<file path="src/rtl/caesar_pkg.sv">
// Shared definitions for the Caesar encrypt/decrypt datapaths: symbol/key widths,
// output-buffer state encoding and the mod-26 arithmetic helpers.
package caesar_pkg;

  localparam int ALPHA_SIZE = 26;
  localparam int SYM_W      = 6;
  localparam int KEY_W      = 5;
  localparam int CNT_W      = 8;
  localparam int BUF_W      = SYM_W + 1;  // {err, symbol}

  localparam logic [SYM_W-1:0] SYM_MAX = SYM_W'(ALPHA_SIZE - 1);

  typedef enum logic [1:0] {
    BUF_EMPTY = 2'd0,
    BUF_ONE   = 2'd1,
    BUF_FULL  = 2'd2
  } buf_state_e;

  function automatic logic sym_illegal(input logic [SYM_W-1:0] sym);
    return sym > SYM_MAX;
  endfunction

  function automatic logic [KEY_W-1:0] key_reduce(input logic [KEY_W-1:0] k);
    return (k >= KEY_W'(ALPHA_SIZE)) ? k - KEY_W'(ALPHA_SIZE) : k;
  endfunction

  // Both helpers assume a reduced key (0..25); illegal symbols pass through untouched.
  function automatic logic [SYM_W-1:0] mod26_sub(input logic [SYM_W-1:0] sym,
                                                 input logic [KEY_W-1:0] k);
    logic [SYM_W-1:0] kx;
    kx = SYM_W'(k);
    if (sym_illegal(sym)) return sym;
    if (sym >= kx) return sym - kx;
    return sym + SYM_W'(ALPHA_SIZE) - kx;
  endfunction

  function automatic logic [SYM_W-1:0] mod26_add(input logic [SYM_W-1:0] sym,
                                                 input logic [KEY_W-1:0] k);
    logic [SYM_W-1:0] sum;
    sum = sym + SYM_W'(k);
    if (sym_illegal(sym)) return sym;
    return (sum >= SYM_W'(ALPHA_SIZE)) ? sum - SYM_W'(ALPHA_SIZE) : sum;
  endfunction

endpackage

</file>
<file path="src/rtl/caesar_skid_buf.sv">
// Two-entry registered FIFO. Occupancy is published as `state`; the parent derives
// ready (state != FULL) and valid (state != EMPTY) from it, so both are register-driven.
module caesar_skid_buf
  import caesar_pkg::*;
(
  input  logic             clk,
  input  logic             rst_n,
  input  logic             in_valid,
  input  logic [BUF_W-1:0] in_data,
  input  logic             out_ready,
  output logic [BUF_W-1:0] out_data,
  output buf_state_e       state
);

  // Handshake: a word enters when in_valid && state != FULL, and leaves when
  // out_ready && state != EMPTY; head holds steady until it leaves.
  buf_state_e       state_next;
  logic             push, pop;
  logic             load_head, shift_head, load_tail;
  logic [BUF_W-1:0] head, tail;

  assign push = in_valid && (state != BUF_FULL);
  assign pop  = out_ready && (state != BUF_EMPTY);

  always_ff @(posedge clk or negedge rst_n) begin
    if (!rst_n) state <= BUF_EMPTY;
    else        state <= state_next;
  end

  always_comb begin
    state_next = state;
    case (state)
      BUF_EMPTY: if (push) state_next = BUF_ONE;
      BUF_ONE: begin
        if (push && !pop)      state_next = BUF_FULL;
        else if (!push && pop) state_next = BUF_EMPTY;
      end
      BUF_FULL:  if (pop) state_next = BUF_ONE;
      default:   state_next = BUF_EMPTY;
    endcase
  end

  always_comb begin
    load_head  = 1'b0;
    shift_head = 1'b0;
    load_tail  = 1'b0;
    case (state)
      BUF_EMPTY: load_head = push;
      BUF_ONE: begin
        load_head = push && pop;
        load_tail = push && !pop;
      end
      BUF_FULL:  shift_head = pop;
      default: ;
    endcase
  end

  always_ff @(posedge clk or negedge rst_n) begin
    if (!rst_n) begin
      head <= '0;
      tail <= '0;
    end else begin
      if (load_head)       head <= in_data;
      else if (shift_head) head <= tail;
      if (load_tail)       tail <= in_data;
    end
  end

  assign out_data = head;

endmodule

</file>
<file path="src/rtl/caesar_decrypt_stream.sv">
// Caesar receive path: subtracts the latched key mod 26 at acceptance and hands
// {err, plain} to a 2-entry buffer; also counts delivered symbols.
module caesar_decrypt_stream
  import caesar_pkg::*;
(
  input  logic             CLOCK_50,
  input  logic             rst,
  input  logic [KEY_W-1:0] key,
  input  logic             key_load,
  input  logic             in_valid,
  output logic             in_ready,
  input  logic [SYM_W-1:0] in_cipher,
  output logic             out_valid,
  input  logic             out_ready,
  output logic [SYM_W-1:0] out_plain,
  output logic             out_err,
  output logic             key_err,
  output logic [CNT_W-1:0] sym_count
);

  logic [KEY_W-1:0] key_q;
  logic [BUF_W-1:0] buf_in, buf_out;
  buf_state_e       buf_state;
  logic             out_xfer;

  // A symbol accepted alongside key_load still sees the old key_q here.
  assign buf_in = {sym_illegal(in_cipher), mod26_sub(in_cipher, key_q)};

  always_ff @(posedge CLOCK_50 or negedge rst) begin
    if (!rst) begin
      key_q   <= '0;
      key_err <= 1'b0;
    end else if (key_load) begin
      key_q   <= key_reduce(key);
      key_err <= (key >= KEY_W'(ALPHA_SIZE));
    end
  end

  caesar_skid_buf u_buf (
    .clk       (CLOCK_50),
    .rst_n     (rst),
    .in_valid  (in_valid),
    .in_data   (buf_in),
    .out_ready (out_ready),
    .out_data  (buf_out),
    .state     (buf_state)
  );

  assign in_ready  = (buf_state != BUF_FULL);
  assign out_valid = (buf_state != BUF_EMPTY);
  assign out_err   = buf_out[SYM_W];
  assign out_plain = buf_out[SYM_W-1:0];
  assign out_xfer  = out_valid && out_ready;

  // key_load wins over a simultaneous delivery so the count restarts at 0.
  always_ff @(posedge CLOCK_50 or negedge rst) begin
    if (!rst)          sym_count <= '0;
    else if (key_load) sym_count <= '0;
    else if (out_xfer) sym_count <= sym_count + 1'b1;
  end

endmodule

</file>
<file path="config.mk">
export PLATFORM = ihp-sg13g2
export DESIGN_NAME = caesar_decrypt_stream
export DESIGN_NICKNAME = d
export VERILOG_FILES = /design/src/rtl/caesar_pkg.sv /design/src/rtl/caesar_skid_buf.sv /design/src/rtl/caesar_decrypt_stream.sv
export SDC_FILE = /design/constraint.sdc
export NUM_CORES = 1
export LEC_CHECK = 0
export ABC_CLOCK_PERIOD_IN_PS = 2580
export CAP_MARGIN = 20
export CORE_AREA = 25 25 128 131
export DETAILED_ROUTE_END_ITERATION = 8
export DIE_AREA = 0 0 153 156
export DONT_BUFFER_PORTS = 1
export GPL_TIMING_DRIVEN = 0
export PLACE_DENSITY = 0.52
export REMOVE_ABC_BUFFERS = 1
export SYNTH_ARGS = -nofsm -noshare
export SYNTH_HDL_FRONTEND = slang
export SYNTH_SLANG_ARGS = --single-unit
</file>
<file path="constraint.sdc">
create_clock -name CLOCK_50 -period 2.58 [get_ports CLOCK_50]
set_input_delay 0.258 -clock CLOCK_50 [delete_from_list [all_inputs] [get_ports CLOCK_50]]
set_output_delay 0.258 -clock CLOCK_50 [all_outputs]
set_load 0.1 [all_outputs]
</file>
==> results of run 1 <==
[area by class of cell]
type	count	area (µm²)	share of cell area, %
clock inverter	2	10.9	0.296
timing repair buffer	10	72.6	1.97
multi-input combinational	197	1920	52.2
clock buffer	9	131	3.55
sequential	30	1470	39.9
inverter	13	76.2	2.07
[flip-flops by register name, summed over array words and instances, names as in the netlist]
name            flops
u_buf.tail          7
u_buf.state         2
sym_count           8
key_err             1
key_q               5
u_buf.out_data      7
[metrics by stage]
step | instances | total power [µW] | setup slack (ns) | cell area (µm²) | util (%)
global placement | 240 | 1220 | 0.894 | 3470 | 33.2
finish | 261 | 1460 | 0.866 | 3680 | 35.3
CTS | 261 | 1480 | 0.851 | 3680 | 35.3
global route | 261 | 1530 | 0.696 | 3680 | 35.3
detailed placement | 250 | 1230 | 0.873 | 3540 | 33.9
floorplan | 240 | 1170 | 1.12 | 3470 | -
[critical path: stages (launching register included)]
cell	delay, ns
dfrbpq_1	0.22
nand2b_1	0.54
nor2_2	0.19
buf_1	0.22
nor2b_2	0.13
a221oi_1	0.16
nand3_1	0.11
[metal layers]
layer	vias up	routed length [µm]	global-route usage, %
Metal1	922	-	-
Metal2	818	3800	10.3
Metal3	15	3180	6.77
Metal4	0	37	0
Metal5	-	0	0
[Yosys cell counts (all sizes together)]
library cell   n  area [µm²]
nor2          33         243
dfrbpq        30        1470
o21ai         29         263
nand2         19         138
a21oi         14         127
nand3         14         127
inv           13        76.2
nand2b        11         111
nor2b         11         107
nor3          11         107
buf           10         142
a22oi          9        97.6
xnor2          7         102
a221oi         6        87.1
nor4           5        54.4
xor2           5        72.6
a21o           4        50.8
nand4          4        43.5
or2            4        36.3
mux2           3        56.2
or4            3        43.5
and2           2        18.1
nand3b         2        25.4
and3           1        12.7
[power by group]
group / total, µW / internal [µW] / switching (µW)
Clock: 239 / 129 / 109
Sequential: 995 / 782 / 213
Combinational: 230 / 91.9 / 138
[final timing paths]
| path | end | slack (ns) | cells past startpoint |
|---|---|---|---|
| setup / recovery | u_buf.out_data[2] | 0.87 | 6 |
| hold / removal | sym_count[0] | 0.09 | 1 |
| setup reg to reg | u_buf.out_data[2] | 0.87 | 6 |
| hold reg to reg | u_buf.tail[6] | 0.29 | 2 |
| max in group asynchronous | u_buf.out_data[4] | 2.42 | 0 |
| min in group asynchronous | sym_count[6] | 0.13 | 0 |
[cells by family after synthesis]
family          count (synthesis)
compound gates                 62
xor+xnor                       12
buf+inv                        23
flops                          30
mux                             3
simple gates                  120
==> run_results.csv, run 1 <==
group,metric,value,unit
run_status,run_status,"finished, final reports clean",
timing,worstMarginPinSlew,0.644,ns
yosys,synth_comb_area_leader,"simple AND/OR/NAND/NOR gates",
clock_network,numCtsBuffers,9,
timing,slew-limit-headroom,74.3,%
yosys,ys_warn_count,1,
worst_setup_path,crit_fanout,8,
place,io_buffer_count,0,
drt,remaining_drc_errors,0,
yosys,ys_seq_elements,30,
worst_setup_path,cp-startpoint,"u_buf.state[1]",
clock_network,cts_setup_buffers,0,
timing,holdWs,0.0906,ns
yosys,synth-xor-area-share,4.82,%
grt,gr-total-overflow,0,
floorplanning,die_h,156,µm
drt,ant_nets,0,
yosys,synth.area.mux_share,1.56,%
timing,fin_skew,0.00425,ns
drt,drt_iter0_markers,97,
pwr,peakVddDrop,0.00269,V
yosys,syn_inst,250,
worst_setup_path,crit_required,2.67,ns
grt,grt_pass1_vias,1768,
yosys,synth_cell_types,32,
grt,grt_use_total,4.15,%
grt,grt_first_pass_wirelength,11100,µm
drt,num_vias,1755,
drt,dr.pass1.iters,4,
floorplanning,die_w,153,µm
worst_setup_path,critPathKind,"reg -> reg",
clock_network,clock_latency,0.22,ns
yosys,syn_area,3610,µm²
floorplanning,die-area,23900,µm²
clock_network,cts_tree,"done",
clock_network,cts_root_buf,"buf_4",
place,gp_congestion,0.484,
yosys,yosys.area_share.simple,29.6,%
worst_setup_path,end_kind,"flip-flop",
timing,fmax,583,MHz
finish,diodes,0,
pwr,p_leak,0.428,µW
floorplanning,num_tap_cells,0,
drt,route.final.wire_length,7020,µm
drt,viasPerCell,6.72,
drt,routedWlPerCell,26.9,µm
timing,drv_slew,0,
timing,finalSetupViolCount,0,
worst_setup_path,crit_arrival,1.81,ns
finish,n_fill_cell,710,
place,dp_hpwl,5500,µm
floorplanning,ios,34,
worst_setup_path,reg2reg_from,"u_buf.state[1]",
floorplanning,fp-row-count,27,
yosys,synth_compound_area_share,17.3,%
floorplanning,initial_utilization,34.6,%
finish,nets,277,
floorplanning,core,10400,µm²
timing,layout_min_cycle_time,1.71,ns
clock_network,htree_levels,3,
min_path,hp-class,"in -> reg",
worst_setup_path,critical_path.startpoint_type,"flip-flop",
pwr,p_per_area,397,nW/µm²
min_path,timing.hold.worst.start,"key_load",
timing,drv_fanout,0,
clock_network,cts_sinks,30,
timing,fin_tns_setup,0,ns
timing,fin_crit_sh,66.4,%
yosys,ys_seq_area_share,40.7,%
finish,drive_gt1_share,6.51,%
timing,hold_violations,0,
finish,final_common_cell,"nor2_1",
clock_network,cts.reportedPaths.clkPinSlew,0.04,ns
clock_network,postCtsHoldBufs,0,
timing,grt_setup_unrepaired,"no",
finish,areaGrowthSynthToFinish,2.01,%
grt,antenna_found_initial,0,
yosys,syn_avg_cell_area,14.4,µm²
finish,final_cell_mix,"32 x nor2_1, 30 x dfrbpq_1, 29 x o21ai_1, 19 x nand2_1",
clock_network,cts_buffer_depth,2,
job,drv_cap,0,
clock_network,cts_resized,0,
grt,grt_max_degree,31,
Power figures use the tool's default switching activity.
==> inputs of run 2 (changes only) <==
- ABC_CLOCK_PERIOD_IN_PS: 2580 -> 1710
- clock period: 2.58 -> 1.71 ns (I/O delays scaled with it)
==> run 2 against run 1 <==
The run now ends with fanout limit unresolved. Clock-buffer cell count is the same. Wire length up 1.9%. Worst setup slack got worse by 0.74 ns. Register-to-register slack worse by 0.74 ns. First-iteration DRC count fell by 9.3%. Fmax is 8.1% higher. Hold slack got worse by 0.067 ns. Critical path depth grew 1. Total power rose by 51%.
==> run_results.csv, run 2 (same netlist as run 1, synthesis figures left out) <==
group,metric,value,unit
floorplanning,initial_utilization,34.6,%
drt,drt_iter0_markers,88,
timing,fmax,630,MHz
worst_setup_path,end_kind,"flip-flop",
worst_setup_path,crit_fanout,8,
clock_network,clock_latency,0.22,ns
pwr,p_leak,0.426,µW
timing,hold_violations,0,
worst_setup_path,crit_arrival,1.69,ns
place,placed_cell_area,3540,µm²
timing,fin_skew,0.00431,ns
clock_network,cts_setup_buffers,0,
timing,layout_min_cycle_time,1.59,ns
timing,worstMarginPinSlew,0.506,ns
place,gp_congestion,0.484,
finish,final_area,3720,µm²
job,drv_cap,0,
clock_network,numCtsBuffers,9,
worst_setup_path,critPathKind,"reg -> reg",
run_status,violations,"fanout limit",
worst_setup_path,slowest_delay,0.30,ns
finish,final_common_cell,"nor2_1",
timing,fin_tns_setup,0,ns
timing,grt_setup_unrepaired,"no",
place,io_buffer_count,0,
floorplanning,die-area,23900,µm²
clock_network,cts_buffer_depth,2,
worst_setup_path,path_cells,"nand3b_1 > nor2_1 > nor4_1 > nor3_2 > xnor2_1 > or4_1 > nand3_1",
pwr,p_per_area,595,nW/µm²
finish,diodes,0,
drt,num_vias,1772,
grt,grt_pass1_vias,1769,
drt,dr.pass1.iters,4,
drt,viasPerCell,6.74,
finish,drive_gt1_share,7.60,%
timing,drv_fanout,1,
place,dp_hpwl,5500,µm
floorplanning,die_h,156,µm
clock_network,cts.reportedPaths.clkPinSlew,0.03,ns
clock_network,htree_levels,3,
grt,antenna_found_initial,0,
drt,routed-wl-metal3,3230,µm
grt,gr-total-overflow,0,
timing,slew-limit-headroom,79.8,%
timing,fin_crit_sh,92.8,%
floorplanning,ios,34,
drt,ant_nets,0,
finish,largest_reg_flops,8,
floorplanning,num_tap_cells,0,
drt,routedWlPerCell,27.2,µm
drt,dr_wl_metal4,43,µm
finish,nets,279,
timing,drv_slew,0,
finish,final_cell_mix,"32 x nor2_1, 30 x dfrbpq_1, 29 x o21ai_1, 19 x nand2_1",
run_status,run_status,"finished with violations",
grt,grt_use_total,4.15,%
drt,wl_metal2,3870,µm
timing,finalSetupViolCount,0,
worst_setup_path,critical_path.startpoint_type,"flip-flop",
drt,remaining_drc_errors,0,
grt,grt_max_degree,31,
drt,route.final.wire_length,7150,µm
pwr,peakVddDrop,0.00406,V
worst_setup_path,crit_slowest_cell,"nand3b_1",
clock_network,cts_tree,"done",
floorplanning,core,10400,µm²
finish,areaGrowthSynthToFinish,3.17,%
finish,top_register,"sym_count",
floorplanning,die_w,153,µm
grt,grt_first_pass_wirelength,11100,µm
clock_network,cts_sinks,30,
min_path,hp-class,"in -> reg",
worst_setup_path,crit_required,1.81,ns
floorplanning,fp-row-count,27,
clock_network,cts_root_buf,"buf_4",
-- run 2: cell types whose count changed in the layout (fill, tap and decap cells not counted), sizes merged --
| cell | previous run | this run |
|---|---|---|
| dlygate4sd3 | 0 | 2 |
-- run 2: critical path: cells and delay by family, from the launching register on --
kind	cells	cell delay, ns
AND/OR/NAND/NOR	6	1.02
flip-flops	1	0.24
XOR/XNOR	1	0.20
-- run 2: final timing paths --
kind,from,endpoint,slack (ns),cells after the start
max,key_q[1],u_buf.out_data[1],0.12,7
min,key_load,key_q[1],0.02,1
max reg2reg,key_q[1],u_buf.out_data[1],0.12,7
min reg2reg,u_buf.tail[6],u_buf.tail[6],0.29,2
max in group asynchronous,rst,u_buf.out_data[4],1.63,0
min in group asynchronous,rst,sym_count[6],0.05,0
-- run 2: per-stage QoR --
stage,util [%],setup WS [ns],total power [µW],hold slack (ns),cells
2_1_floorplan,-,0.248,1770,0.227,240
3_3_place_gp,33.2,0.0237,1840,0.246,240
3_5_place_dp,33.9,0.00284,1860,0.245,250
4_1_cts,35.3,0.0556,2230,0.00599,261
5_1_grt,35.7,0.0111,2320,0.00429,263
6_report,35.7,0.124,2220,0.0241,263
-- run 2: final cells by class --
type	count	area, µm²
clock inverter	2	10.9
multi-input combinational	197	1930
clock buffer	9	131
fill	708	6710
inverter	13	76.2
timing repair buffer	12	109
sequential	30	1470
-- run 2: what timing repair did --
item	4_1_cts	5_1_grt
resized for setup	1	2
endpoints found under the hold margin	0	9
hold buffers	0	2
pin swaps	0	1
endpoints found under the setup margin	2	5
-- run 2: metal layers --
metal	GRT usage (%)	up-vias	share of wire, %
Metal3	6.77	13	45
Metal2	10.3	834	54
Metal5	0	-	0
Metal1	-	925	-
Metal4	0	0	0.60
-- run 2: where the power goes --
group	internal (µW)	switching, µW
combinational	144	211
clock	195	164
sequential	1180	322
total	1520	697
==> inputs of run 3 (changes only) <==
- ABC_AREA: not set -> 1
- CORE_AREA: 25 25 128 131 -> 25 25 120 123
- DIE_AREA: 0 0 153 156 -> 0 0 145 148
==> run 3 against run 2 <==
The flow now finishes without violations. Sequential share of layout area is 5.8 points higher. Global-route usage is 0.38 points lower. Clock power is 3% higher. Synthesized cell count is 14% lower. Sequential power hardly changed. Critical path depth is 8 higher. Core utilization is 0.63 points higher. Register-to-register slack better by 0.06 ns. Sequential cell count stayed put. Critical endpoint is now sym_count[7]. Largest power group unchanged.
==> run_results.csv, run 3 <==
group,metric,value,unit
drt,viasPerCell,5.84,
worst_setup_path,critPathKind,"reg -> reg",
yosys,synth_top_area_share,48.0,%
floorplanning,die-area,21500,µm²
clock_network,cts_setup_buffers,0,
pwr,pwr-share-comb,15.3,%
grt,grt_use_total,3.78,%
drt,drt_iter0_markers,99,
pwr,p_per_area,680,nW/µm²
clock_network,htree_levels,3,
pwr,intPower,1510,µW
finish,top_register,"sym_count",
grt,antenna_found_initial,0,
floorplanning,core,8940,µm²
pwr,switching_share,31.7,%
floorplanning,ios,34,
finish,layoutNonFillerInstCount,229,
grt,grt_pass1_vias,1392,
pwr,power,2210,µW
place,gp_congestion,0.475,
timing,worstMarginPinSlew,0.471,ns
yosys,syn_avg_cell_area,14.2,µm²
floorplanning,die_w,145,µm
worst_setup_path,critical_path.startpoint_type,"flip-flop",
timing,drv_fanout,0,
worst_setup_path,crit_required,1.81,ns
finish,diodes,0,
grt,gr-total-overflow,0,
clock_network,cts_buffer_depth,2,
min_path,hp-class,"in -> reg",
place,placed_cell_area,3070,µm²
drt,routedWlPerCell,24.4,µm
floorplanning,fp-row-count,25,
finish,areaGrowthSynthToFinish,6.05,%
yosys,ys_warn_count,1,
finish,final_common_cell,"nand2_1",
run_status,run_status,"finished, final reports clean",
finish,final_area,3250,µm²
worst_setup_path,crit_fanout,4,
timing,grt_setup_unrepaired,"no",
timing,fin_skew,0.00526,ns
job,drv_cap,0,
clock_network,clock_latency,0.22,ns
yosys,ys_seq_area_share,48.0,%
worst_setup_path,end_kind,"flip-flop",
pwr,seqPwrFrac,68.0,%
floorplanning,num_tap_cells,0,
clock_network,numCtsBuffers,9,
yosys,synth_area_leaders,"dfrbpq_1 48%, nand2_1 12%, nand3_1 5.9%",
worst_setup_path,slowest_delay,0.22,ns
finish,final_cell_mix,"50 x nand2_1, 30 x dfrbpq_1, 24 x inv_1, 20 x nand3_1, 15 x nor2_1",
pwr,clkPwrFrac,16.7,%
timing,fmax,654,MHz
drt,num_vias,1337,
finish,drive_gt1_share,14.0,%
worst_setup_path,crit_arrival,1.63,ns
yosys,synth_cell_types,21,
drt,ant_nets,0,
yosys,ys_seq_elements,30,
worst_setup_path,crit_slowest_cell,"dfrbpq_1",
timing,drv_slew,0,
yosys,yosys-top-cells-count,"51 x nand2_1, 30 x dfrbpq_1, 22 x inv_1",
drt,route.final.wire_length,5590,µm
timing,finalSetupViolCount,0,
grt,grt_first_pass_wirelength,8560,µm
finish,nets,245,
pwr,peakVddDrop,0.00994,V
place,io_buffer_count,0,
place,dp_hpwl,4280,µm
timing,layout_min_cycle_time,1.53,ns
yosys,ys.flop_type,"dfrbpq_1",
timing,fin_crit_sh,89.4,%
floorplanning,initial_utilization,34.3,%
timing,slew-limit-headroom,81.2,%
timing,hold_violations,0,
drt,dr.pass1.iters,4,
clock_network,cts_tree,"done",
yosys,syn_inst,215,
finish,largest_reg_flops,8,
yosys,synth_area_leader_cell,"dfrbpq_1",
worst_setup_path,path_cells,"inv_2 > nand2_2 > nand2_1 > inv_1 > nand2_2 > inv_2 > nand2_2 > nor2b_2 > nand2_1 > inv_2 > nand2_2 > inv_2 > nand3_1 > xor2_1 > nor2_1",
clock_network,cts.reportedPaths.clkPinSlew,0.04,ns
pwr,p_switching,699,µW
drt,remaining_drc_errors,0,
clock_network,cts_root_buf,"buf_4",
yosys,yosysMostFrequentCell,"nand2_1",
place,dpl.cell_count,216,
timing,holdWs,0.0229,ns
yosys,syn_area,3060,µm²
clock_network,cts_sinks,30,
grt,grt_max_degree,31,
pwr,p_leak,0.367,µW
floorplanning,die_h,148,µm
-- run 3: cell types whose count changed after synthesis, moves of 5 or more --
cell | before | now
a21oi_1 | 14 | 8
a221oi_1 | 6 | 0
inv_1 | 12 | 22
inv_2 | 0 | 5
nand2_1 | 19 | 51
nand2_2 | 0 | 9
nand2b_1 | 9 | 4
nand3_1 | 14 | 20
nor2_1 | 32 | 15
nor2b_1 | 9 | 3
nor3_1 | 10 | 5
nor4_1 | 5 | 0
o21ai_1 | 29 | 12
-- run 3: cell type report --
cell class | instances | area, µm²
Clock buffer | 9 | 131
Clock inverter | 2 | 10.9
Fill cell | 585 | 5690
Inverter | 29 | 178
Multi-Input combinational cell | 155 | 1410
Sequential cell | 30 | 1470
Timing Repair Buffer | 4 | 47.2
-- run 3: path summary, 6_finish.rpt --
path                           startpoint           endpoint  slack, ns  cells past startpoint
setup reg to reg           u_buf.state[1]       sym_count[7]       0.18                     15
max in group asynchronous             rst  u_buf.out_data[1]       1.63                      0
hold reg to reg             u_buf.tail[4]      u_buf.tail[4]       0.30                      2
min in group asynchronous             rst           key_q[3]       0.04                      0
setup / recovery           u_buf.state[1]       sym_count[7]       0.18                     15
hold / removal                   key_load           key_q[3]       0.02                      1
-- run 3: cells by family after synthesis --
group	count (synthesis)	share of synthesized area (%)
AND/OR/NAND/NOR	114	30.9
multiplexers	2	1.19
buffers and inverters	30	6.05
XOR/XNOR	10	4.74
AO/OA/AOI/OAI	29	9.12
flip-flops	30	48.0
-- run 3: worst max-delay path, delay by kind of cell, from the launching register on --
family | cells | cell delay, ns
DFF | 1 | 0.22
buffers and inverters | 5 | 0.29
and+or+nand+nor | 9 | 0.76
xor gates and xnor gates | 1 | 0.14
-- run 3: stage by stage --
stage          setup WS (ns)  TNS, ns  utilization [%]
3_3_place_gp          -0.109   -0.565             34.2
6_report               0.182        0             36.3
4_1_cts                0.170        0             36.1
5_1_grt              0.00363        0             36.3
2_1_floorplan          0.168        0                -
3_5_place_dp         -0.0896   -0.461             34.3
-- run 3: per-layer routing --
layer / global-route usage (%) / part of all wire (%) / up-vias / wire [µm]
Metal3: 6.52 / 48 / 12 / 2690
Metal5: 0 / 0 / - / 0
Metal1: - / - / 746 / -
Metal2: 8.69 / 50 / 579 / 2810
Metal4: 0.172 / 1.4 / 0 / 81
-- run 3: power by group through the flow --
stage / sequential (µW) / combinational, µW / clock (µW)
2_1_floorplan: 1490 / 283 / 0
3_3_place_gp: 1520 / 327 / 0
3_5_place_dp: 1520 / 333 / 0
4_1_cts: 1510 / 339 / 385
5_1_grt: 1520 / 383 / 415
6_report: 1500 / 338 / 369
-- run 3: repair_timing --
action,CTS,global route
endpoints found under the hold margin,3,4
resized for setup,1,0
setup endpoints to repair,7,0
hold buffers,1,1
